$ cat src/rtl/bo_soma_regressiva.sv
// Datapath for the countdown summation (soma regressiva).
// A down-counter is loaded with N and decremented by the control block while
// an accumulator adds each counter value. This gives result = N + (N-1) + ... + 1.
// When the control block reports completion, the finished sum is published.
module bo_soma_regressiva #(
    parameter int WIDTH     = 8,
    parameter int ACC_WIDTH = 16
) (
    input  logic                 clk,
    input  logic                 rst,
    input  logic [WIDTH-1:0]     n_in,
    input  logic                 set,
    input  logic                 rac,
    input  logic                 cac,
    input  logic                 dec,
    input  logic                 pronto,
    output logic                 zero,
    output logic [ACC_WIDTH-1:0] result,
    output logic                 result_valid,
    output logic                 err
);

    logic [WIDTH-1:0]     cnt;
    logic [ACC_WIDTH-1:0] acc;
    logic                 busy;
    logic [ACC_WIDTH-1:0] cnt_ext;

    assign cnt_ext = {{(ACC_WIDTH-WIDTH){1'b0}}, cnt};

    // Status for the control block comes straight from the registered count.
    assign zero = (cnt == '0);

    // Down-counter: load wins over decrement, and the count saturates at zero.
    always_ff @(posedge clk) begin
        if (rst) begin
            cnt <= '0;
        end else if (set) begin
            cnt <= n_in;
        end else if (dec && (cnt != '0)) begin
            cnt <= cnt - 1'b1;
        end
    end

    // Accumulator: clear wins over accumulate, and the pre-edge count is added.
    always_ff @(posedge clk) begin
        if (rst) begin
            acc <= '0;
        end else if (rac) begin
            acc <= '0;
        end else if (cac) begin
            acc <= acc + cnt_ext;
        end
    end

    // Run tracking: any accumulate marks a live run, and completion ends it.
    // If both happen in the same cycle, completion wins so no run stays open.
    always_ff @(posedge clk) begin
        if (rst) begin
            busy <= 1'b0;
        end else if (pronto) begin
            busy <= 1'b0;
        end else if (cac) begin
            busy <= 1'b1;
        end
    end

    // Publish the sum only for runs that actually accumulated something.
    always_ff @(posedge clk) begin
        if (rst) begin
            result       <= '0;
            result_valid <= 1'b0;
        end else if (pronto && busy) begin
            result       <= acc;
            result_valid <= 1'b1;
        end else begin
            result_valid <= 1'b0;
        end
    end

    // Sticky protocol error: decrementing past zero or loading while accumulating.
    always_ff @(posedge clk) begin
        if (rst) begin
            err <= 1'b0;
        end else if ((dec && !set && (cnt == '0)) || (set && cac)) begin
            err <= 1'b1;
        end
    end

endmodule

$ cat config.mk
export PLATFORM = ihp-sg13g2
export DESIGN_NAME = bo_soma_regressiva
export DESIGN_NICKNAME = d
export VERILOG_FILES = /design/src/rtl/bo_soma_regressiva.sv
export SDC_FILE = /design/constraint.sdc
export NUM_CORES = 1
export LEC_CHECK = 0
export ABC_AREA = 1
export BUFFER_PORTS_ARGS = -buffer_cell sg13g2_buf_2
export CAP_MARGIN = 20
export CORE_MARGIN = 35
export CORE_UTILIZATION = 40
export CTS_BUF_LIST = sg13g2_buf_8 sg13g2_buf_16
export DETAILED_ROUTE_END_ITERATION = 8
export PLACE_DENSITY_LB_ADDON = 0.05
export SLEW_MARGIN = 20
export SYNTH_ARGS = -nofsm -noshare
export SYNTH_HDL_FRONTEND = slang
export SYNTH_SLANG_ARGS = --single-unit
export TNS_END_PERCENT = 10
$ cat constraint.sdc
create_clock -name clk -period 1.85 [get_ports clk]
set_clock_uncertainty 0.2 [all_clocks]
set_input_delay 0.0925 -clock clk [delete_from_list [all_inputs] [get_ports clk]]
set_output_delay 0.0925 -clock clk [all_outputs]
set_load 0.05 [all_outputs]
==> results.toml, run 1 <==
[pwr]
fin_total_pwr_mw = 2.16
power.share.combinational_pct = 10.1
switching_share_pct = 18.9
peakVddDrop_mv = 4.19
clkPwrFrac_pct = 28.7
powerDensity_nw_per_um2 = 419
p_int_mw = 1.75
power.leakage_nw = 289
pwr-share-seq_pct = 61.2
p_switching_mw = 0.409

[global_route]
grt_antenna_before_repair = 0
grt_util_metal2_pct = 8.45
grt_pass1_vias = 1979
grt_max_degree = 9
grt_first_pass_wirelength_um = 12400
track_usage_pct = 3.82
use_metal4_pct = 0
use_metal3_pct = 6.96
grt-ovfl-total = 0
top_usage_layer = "Metal2"

[min_path]
hold_class = "primary input to register"

[worst_setup_path]
critPathSlowestCell = "dlygate4sd3_1"
worst_setup_path_end_kind = "register"
required_ns = 1.70
critPathArrivalTime_ns = 1.63
cp_slowest_stage_delay_ns = 0.38
path_class = "register to register"
cp_top_family = "simple AND/OR/NAND/NOR gates"
setup.worst_path.start_class = "register"
crit_top_cell = "nor2_2"
path_cells = "nor3_2 -> inv_1 -> nor2_2 -> inv_2 -> nor2_2 -> inv_2 -> nor2_2 -> nand2_2 -> nor2_2 -> nand3_1 -> a21oi_1 -> dlygate4sd3_1"
path_max_fanout = 4
critPathBufInv = 4

[cts]
cts.root.buffer_cell = "buf_8"
clockBufferDepth = 2
tritoncts = "built"
clk_pin_slew_worst_paths_ns = 0.03
cts_htree_levels = 3
cts.sinks = 43
cts_inserted_buffers = 9
clkLatencyLatePin_ns = 0.17

[timing]
relSlewSlack_pct = 89.1
fin_crit_sh_pct = 96.3
layout_min_cycle_time_ns = 1.78
hold_viol_final = 0
setup_ws_ns = 0.0693
final-max-slew-violation-count = 0
fmaxAchievable_ghz = 0.562
whs_ns = 0.0256
drv_fanout = 0
finalSetupViolCount = 0
worstMarginPinSlew_ns = 0.273

[die]
top_level_ports = 34
core_sq_um = 9430
tapCellCount = 0
die_w_um = 170
row_count = 25
start_util_pct = 42.6
die_area_sq_um = 29000
die_y_um = 170

[logic_synthesis]
synth-seq-cells = 43
postSynthAreaPerCell_sq_um = 14.9
ys_seq_area_share_pct = 52.4
netlist_area_sq_um = 4020
yosys_warnings = 1
synthDistinctLibCells = 25
synthCells = 270

[routing]
drc = 0
wl_um = 8130
drt_iter0_drc = 91
viasPerCell = 5.12
dr.pass1.iters = 4
routedWlPerCell_um = 21.3
vias = 1949
antenna_left = 0

[finish]
seqCellArea_sq_um = 2110
finish.utilization_pct = 54.7
flow.area_growth_from_synthesis_pct = 28.5
fillers = 552
num_antenna_cells = 0
multi_input_area_sq_um = 1610
layout-drive-gt1-share_pct = 16.0
nets = 393
final_cell_mix = "inv_1, tiehi, dfrbpq_1, a21oi_1"
instances_no_fill = 381

[job]
maxCapViolations = 0

[placement]
portBuffers = 33
preCtsSetupSlack_ns = 0.228
globalplace.congestion = 0.511
hpwl_um = 6200
dp.cells = 347

[outcome]
status = "completed"
cell usage after synthesis:
library cell / n / share of area [%]
nor2_1: 24 / 4.3
a21oi_2: 1 / 0.36
inv_2: 2 / 0.36
nand2_1: 33 / 6.0
inv_1: 38 / 5.1
nand2_2: 5 / 1.4
nand3_1: 7 / 1.6
o21ai_1: 30 / 6.8
dfrbpq_1: 43 / 52
nor4_1: 1 / 0.27
xnor2_1: 8 / 2.9
a221oi_1: 1 / 0.36
nand4_1: 3 / 0.81
a22oi_1: 5 / 1.4
nor2b_2: 1 / 0.32
a21oi_1: 36 / 8.1
buf_1: 9 / 1.6
nand2b_1: 2 / 0.45
nor3_1: 7 / 1.6
xor2_1: 2 / 0.72
nor2b_1: 3 / 0.68
nor2_2: 6 / 1.6
tiehi: 1 / 0.18
nor3_2: 1 / 0.41
inv_4: 1 / 0.27
state kept, by name, summed over array words and instances, names as in the netlist:
register and cells:
err 1, acc 16, result 16, result_valid 1
busy 1, cnt 8
power groups by stage:
stage / registers [mW] / clock network, mW / logic, mW
final: 1.32 / 0.620 / 0.219
after global routing: 1.33 / 0.671 / 0.242
after CTS: 1.32 / 0.632 / 0.210
after detailed placement: 1.33 / 0 / 0.190
after global placement: 1.33 / 0 / 0.189
after floorplan: 1.35 / 0 / 0.113
kinds of logic (layout without fill, tap and decap cells):
logic type	after synthesis	in the layout	synth area share (%)
AO/OA/AOI/OAI	73	73	17.0
XOR/XNOR	10	10	3.61
buffers and inverters	50	119	7.41
flip-flops	43	43	52.4
other	1	43	0.181
AND/OR/NAND/NOR	93	93	19.4
path summary, 6_finish.rpt:
kind	to	depth (start not counted)	start	slack (ns)
setup / recovery	err	12	cnt[1]	0.07
hold / removal	cnt[6]	3	set	0.03
hold reg to reg	result[7]	2	result[7]	0.08
setup reg to reg	err	12	cnt[1]	0.07
final cells by class:
cell class	instances	share of cell area, %
clock inverters	5	0.527
multi-input cells	176	31.1
repair buffers	64	12.8
clock buffers	9	4.11
tie cells	43	6.05
inverters	41	4.50
flip-flops and latches	43	40.9
worst min-delay path: cells and delay by family:
kind / cells / cell delay (ns)
simple gates: 1 / 0.05
buf+inv: 1 / 0.09
compound gates: 1 / 0.10
per-layer routing:
layer   wire length [um]  part of all wire (%)
Metal5                 0                     0
Metal4               102                   1.3
Metal3              4110                    51
Metal2              3910                    48
what timing repair did:
item | 4_1_cts | 5_1_grt
setup endpoints to repair | 0 | 1
gates resized for setup | 0 | 2
hold buffers | 15 | 0
hold endpoints to repair | 16 | 0
setup buffers | 0 | 5
stage by stage:
step,cell area (sq um),TNS (ns)
3_3_place_gp,4640,0
2_1_floorplan,4320,0
6_report,5160,0
5_1_grt,5160,-0.0367
4_1_cts,5120,0
3_5_place_dp,4640,0
(Power assumes the default switching activity.)
==> run 2, diff against run 1 <==
- clock period: 1.85 -> 2.05 ns (I/O delays scaled with it)
==> results.toml, run 2 (same netlist as run 1, synthesis figures left out) <==
[outcome]
status = "completed"

[global_route]
track_usage_pct = 3.75
grt_antenna_before_repair = 0
grt_first_pass_wirelength_um = 12200
use_metal4_pct = 0
grt_pass1_vias = 1976
grt_max_degree = 9
grt_util_metal2_pct = 8.05
top_usage_layer = "Metal2"
grt-ovfl-total = 0
use_metal3_pct = 7.02

[timing]
relSlewSlack_pct = 88.9
finalSetupViolCount = 0
fin_crit_sh_pct = 88.7
rsz0062_at_grt = "false"
final-max-slew-violation-count = 0
layout_min_cycle_time_ns = 1.82
hold_viol_final = 0
worstMarginPinSlew_ns = 0.279
fmaxAchievable_ghz = 0.550
drv_fanout = 0
timing.setup.tns_ns = 0

[worst_setup_path]
path_cells = "nor3_2 -> inv_1 -> nor2_2 -> inv_2 -> nor2_2 -> inv_2 -> nor2_2 -> nand2_2 -> nor2_2 -> nand3_1 -> a21oi_1 -> dlygate4sd3_1"
path_max_fanout = 6
path_class = "register to register"
reg2reg_depth = 12
critPathSlowestCell = "dlygate4sd3_1"
critPathArrivalTime_ns = 1.67
cp_top_family = "simple AND/OR/NAND/NOR gates"
regToRegEndpoint = "err"
critPathBufInv = 4
setup.worst_path.start_class = "register"
reg2reg_from = "cnt[0]"
r2r_slack_ns = 0.23
cp_slowest_stage_delay_ns = 0.38
crit_top_cell = "nor2_2"
worst_setup_path_end_kind = "register"
required_ns = 1.91

[routing]
antenna_left = 0
drc = 0
vias = 1890
dr.pass1.iters = 4
wl_um = 7770
viasPerCell = 5.03
drt_iter0_drc = 82
routedWlPerCell_um = 20.7

[placement]
globalplace.congestion = 0.511
portBuffers = 33
place_area_sq_um = 4640
hpwl_um = 6190
dp.cells = 347

[finish]
final_cell_mix = "inv_1, dfrbpq_1, tiehi, a21oi_1"
nets = 388
layout-drive-gt1-share_pct = 15.7
flow.area_growth_from_synthesis_pct = 27.5
finish.utilization_pct = 54.3
multi_input_area_sq_um = 1610
finalInstanceArea_sq_um = 5120
largestRegisters = "acc x16, result x16, cnt x8"
num_antenna_cells = 0
seqCellArea_sq_um = 2110
instances_no_fill = 376
fillers = 551

[die]
die_w_um = 170
tapCellCount = 0
row_count = 25
core_sq_um = 9430
die_area_sq_um = 29000
start_util_pct = 42.6
die_y_um = 170
top_level_ports = 34

[cts]
tritoncts = "built"
cts.sinks = 43
clockBufferDepth = 2
clk_pin_slew_worst_paths_ns = 0.03
cts_inserted_buffers = 9
clkLatencyLatePin_ns = 0.17
cts_setup_buffers = 0
cts_resized = 0
cts_htree_levels = 3
cts.root.buffer_cell = "buf_8"

[pwr]
pwr-share-seq_pct = 61.7
p_int_mw = 1.58
switching_share_pct = 18.4
clkPwrFrac_pct = 28.5
power.share.combinational_pct = 9.8
powerDensity_nw_per_um2 = 378
power.leakage_nw = 293
peakVddDrop_mv = 3.44
p_switching_mw = 0.356

[min_path]
hold_end = "cnt[6]"
hold_class = "primary input to register"
hold_depth = 3
hold_start = "set"

[job]
maxCapViolations = 0
## run 2: changes by cell type in the layout (fill, tap and decap cells not counted)
cell,previous run,this run
buf_1,16,11
dfrbpq_1,41,43
dfrbpq_2,2,0
## run 2: cell type report
| type | count | share of cell area, % |
|---|---|---|
| Inverter | 41 | 4.54 |
| Multi-Input combinational cell | 176 | 31.4 |
| Clock inverter | 5 | 0.532 |
| Tie cell | 43 | 6.09 |
| Clock buffer | 9 | 4.15 |
| Timing Repair Buffer | 59 | 12.2 |
| Sequential cell | 43 | 41.1 |
## run 2: stage by stage
| stage | power (mW) | hold WS (ns) | setup slack (ns) |
|---|---|---|---|
| 5_1_grt | 2.00 | 0.0383 | 0.135 |
| 3_5_place_dp | 1.38 | 0.0409 | 0.430 |
| 4_1_cts | 1.95 | 0.0175 | 0.246 |
| 3_3_place_gp | 1.37 | 0.0413 | 0.422 |
| 2_1_floorplan | 1.32 | -0.0394 | 0.420 |
| 6_report | 1.93 | 0.0288 | 0.232 |
## run 2: worst max-delay path by stage
| stage | start | to | slack (ns) | depth (start not counted) |
|---|---|---|---|---|
| floorplan | cnt[0] | cnt[2] | 0.42 | 14 |
| global placement | cnt[0] | cnt[5] | 0.42 | 14 |
| detailed placement | cnt[0] | cnt[4] | 0.43 | 14 |
| CTS | cnt[0] | err | 0.25 | 12 |
| global route | cnt[0] | err | 0.13 | 12 |
| finish | cnt[0] | err | 0.23 | 12 |
## run 2: layer usage
| metal | routed length, um | vias to the layer above | share of wire (%) |
|---|---|---|---|
| Metal1 | - | 1075 | - |
| Metal2 | 3610 | 801 | 46 |
| Metal3 | 4070 | 14 | 52 |
| Metal4 | 86 | 0 | 1.1 |
| Metal5 | 0 | - | 0 |
## run 2: power by group through the flow
stage	Clock [mW]	Sequential, mW	Combinational, mW
after floorplan	0	1.22	0.102
after global placement	0	1.20	0.171
after detailed placement	0	1.20	0.171
after CTS	0.567	1.19	0.189
after global routing	0.599	1.20	0.210
final	0.551	1.19	0.189
## run 2: worst register-to-register path: stages, from the launching register on
cell and delay, ns:
dfrbpq_1 0.23, nor3_2 0.17, inv_1 0.07, nor2_2 0.07, inv_2 0.04, nor2_2 0.07
inv_2 0.04, nor2_2 0.09, nand2_2 0.09, nor2_2 0.09, nand3_1 0.08, a21oi_1 0.08
dlygate4sd3_1 0.38
## run 2: repair_timing
action / 4_1_cts / 5_1_grt
hold buffers: 15 / 0
hold endpoints to repair: 15 / 0
setup endpoints to repair: 0 / 0
==> run 3, diff against run 2 <==
- RECOVER_POWER: default -> 100
- REMOVE_ABC_BUFFERS: default -> 1
==> results.toml, run 3 (same netlist as run 1, synthesis figures left out) <==
[worst_setup_path]
cp_slowest_stage_delay_ns = 0.37
required_ns = 1.91
critPathArrivalTime_ns = 1.67
path_class = "register to register"
startpoint = "cnt[0]"
reg2reg_depth = 12
crit_top_cell = "nor2_2"
critical_path_cell_count = 12
r2r_slack_ns = 0.24
regToRegEndpoint = "err"
path_cells = "nor3_2 -> inv_1 -> nor2_2 -> inv_2 -> nor2_2 -> inv_1 -> nor2_2 -> nand2_1 -> nor2_2 -> nand3_1 -> a21oi_1 -> dlygate4sd3_1"
critPathBufInv = 4
worst_setup_path_end_kind = "register"
critPathSlowestCell = "dlygate4sd3_1"
setup.worst_path.start_class = "register"
cp_top_family = "simple AND/OR/NAND/NOR gates"
reg2reg_from = "cnt[0]"
path_max_fanout = 6

[finish]
num_antenna_cells = 0
flow.area_growth_from_synthesis_pct = 24.5
final_common_cell = "inv_1"
layout-drive-gt1-share_pct = 7.77
nets = 385
fillers = 597
finish.utilization_pct = 53.0
final_cell_mix = "inv_1, dfrbpq_1, tiehi, nand2_1, a21oi_1"
largestRegisters = "acc x16, result x16, cnt x8"

[pwr]
powerDensity_nw_per_um2 = 386
fin_total_pwr_mw = 1.93
power.leakage_nw = 288
peakVddDrop_mv = 2.21

[routing]
wl_metal2_um = 3900
wl_um = 7640
dr.pass1.iters = 4
routedWlPerCell_um = 20.5
drc = 0
wl_metal4_um = 129
drt_iter0_drc = 65
vias = 1926
wl_metal3_um = 3600
antenna_left = 0
viasPerCell = 5.16

[timing]
drv_fanout = 0
finalSetupViolCount = 0
fin_crit_sh_pct = 88.4
setup_ws_ns = 0.237
timing.setup.tns_ns = 0
hold_viol_final = 0
rsz0062_at_grt = "false"
worstMarginPinSlew_ns = 0.326
layout_min_cycle_time_ns = 1.81
fmaxAchievable_ghz = 0.552
relSlewSlack_pct = 87.0
final-max-slew-violation-count = 0

[cts]
cts.root.buffer_cell = "buf_8"
clk_pin_slew_worst_paths_ns = 0.03
tritoncts = "built"
clockBufferDepth = 2
cts_setup_buffers = 0
clkLatencyLatePin_ns = 0.17
cts.sinks = 43
cts_inserted_buffers = 9
cts_htree_levels = 3

[placement]
preCtsSetupSlack_ns = 0.447
hpwl_um = 6040
globalplace.congestion = 0.495
portBuffers = 33

[global_route]
grt_first_pass_wirelength_um = 11700
grt_pass1_vias = 1898
grt_antenna_before_repair = 0
grt_max_degree = 9
track_usage_pct = 3.70
grt-ovfl-total = 0

[min_path]
hold_end = "cnt[4]"
hold_start = "set"
hold_depth = 4
hold_class = "primary input to register"

[die]
tapCellCount = 0
die_area_sq_um = 29000
row_count = 25
core_sq_um = 9430
die_y_um = 170
die_w_um = 170
start_util_pct = 42.6
top_level_ports = 34

[outcome]
status = "completed"

[job]
maxCapViolations = 0
==> run 3: cell type report <==
class,count,area (sq um),area share (%)
flip-flops and latches,43,2110,42.1
clock inverters,5,27.2,0.544
tie cells,43,312,6.24
multi-input cells,176,1570,31.5
inverters,41,230,4.61
clock buffers,9,212,4.25
repair buffers,56,537,10.7
==> run 3: report_power, final <==
part	total, mW	internal (mW)	switching (mW)
clock	0.559	0.330	0.229
combinational	0.177	0.0633	0.114
sequential	1.19	1.18	0.0162
==> run 3: worst reg2reg max path: stages (launching register included) <==
cell and delay, ns:
dfrbpq_1 0.23, nor3_2 0.15, inv_1 0.06, nor2_2 0.07, inv_2 0.04, nor2_2 0.05
inv_1 0.05, nor2_2 0.08, nand2_1 0.12, nor2_2 0.09, nand3_1 0.10, a21oi_1 0.08
dlygate4sd3_1 0.37
==> run 3: layer usage <==
metal / share of wire [%] / global-route usage (%)
Metal5: 0.092 / 0
Metal4: 1.7 / 0
Metal3: 47 / 6.34
Metal2: 51 / 8.67
==> run 3: how the worst max path moves through the flow <==
stage	endpoint	slack, ns
global route	err	0.07
finish	err	0.24
global placement	cnt[5]	0.43
CTS	err	0.24
detailed placement	cnt[5]	0.45
floorplan	cnt[2]	0.42
==> run 3: repair_timing <==
| action | 4_1_cts | 5_1_grt |
|---|---|---|
| gates resized for setup | 0 | 0 |
| hold endpoints to repair | 13 | 0 |
| hold buffers | 12 | 0 |
==> run 3: metrics by stage <==
step	instances	cell area [sq um]	hold WS, ns
5_1_grt	373	5000	0.00772
2_1_floorplan	303	4260	-0.0448
3_5_place_dp	347	4640	0.0311
3_3_place_gp	347	4640	0.0292
6_report	373	5000	0.00689
4_1_cts	373	5070	0.00167
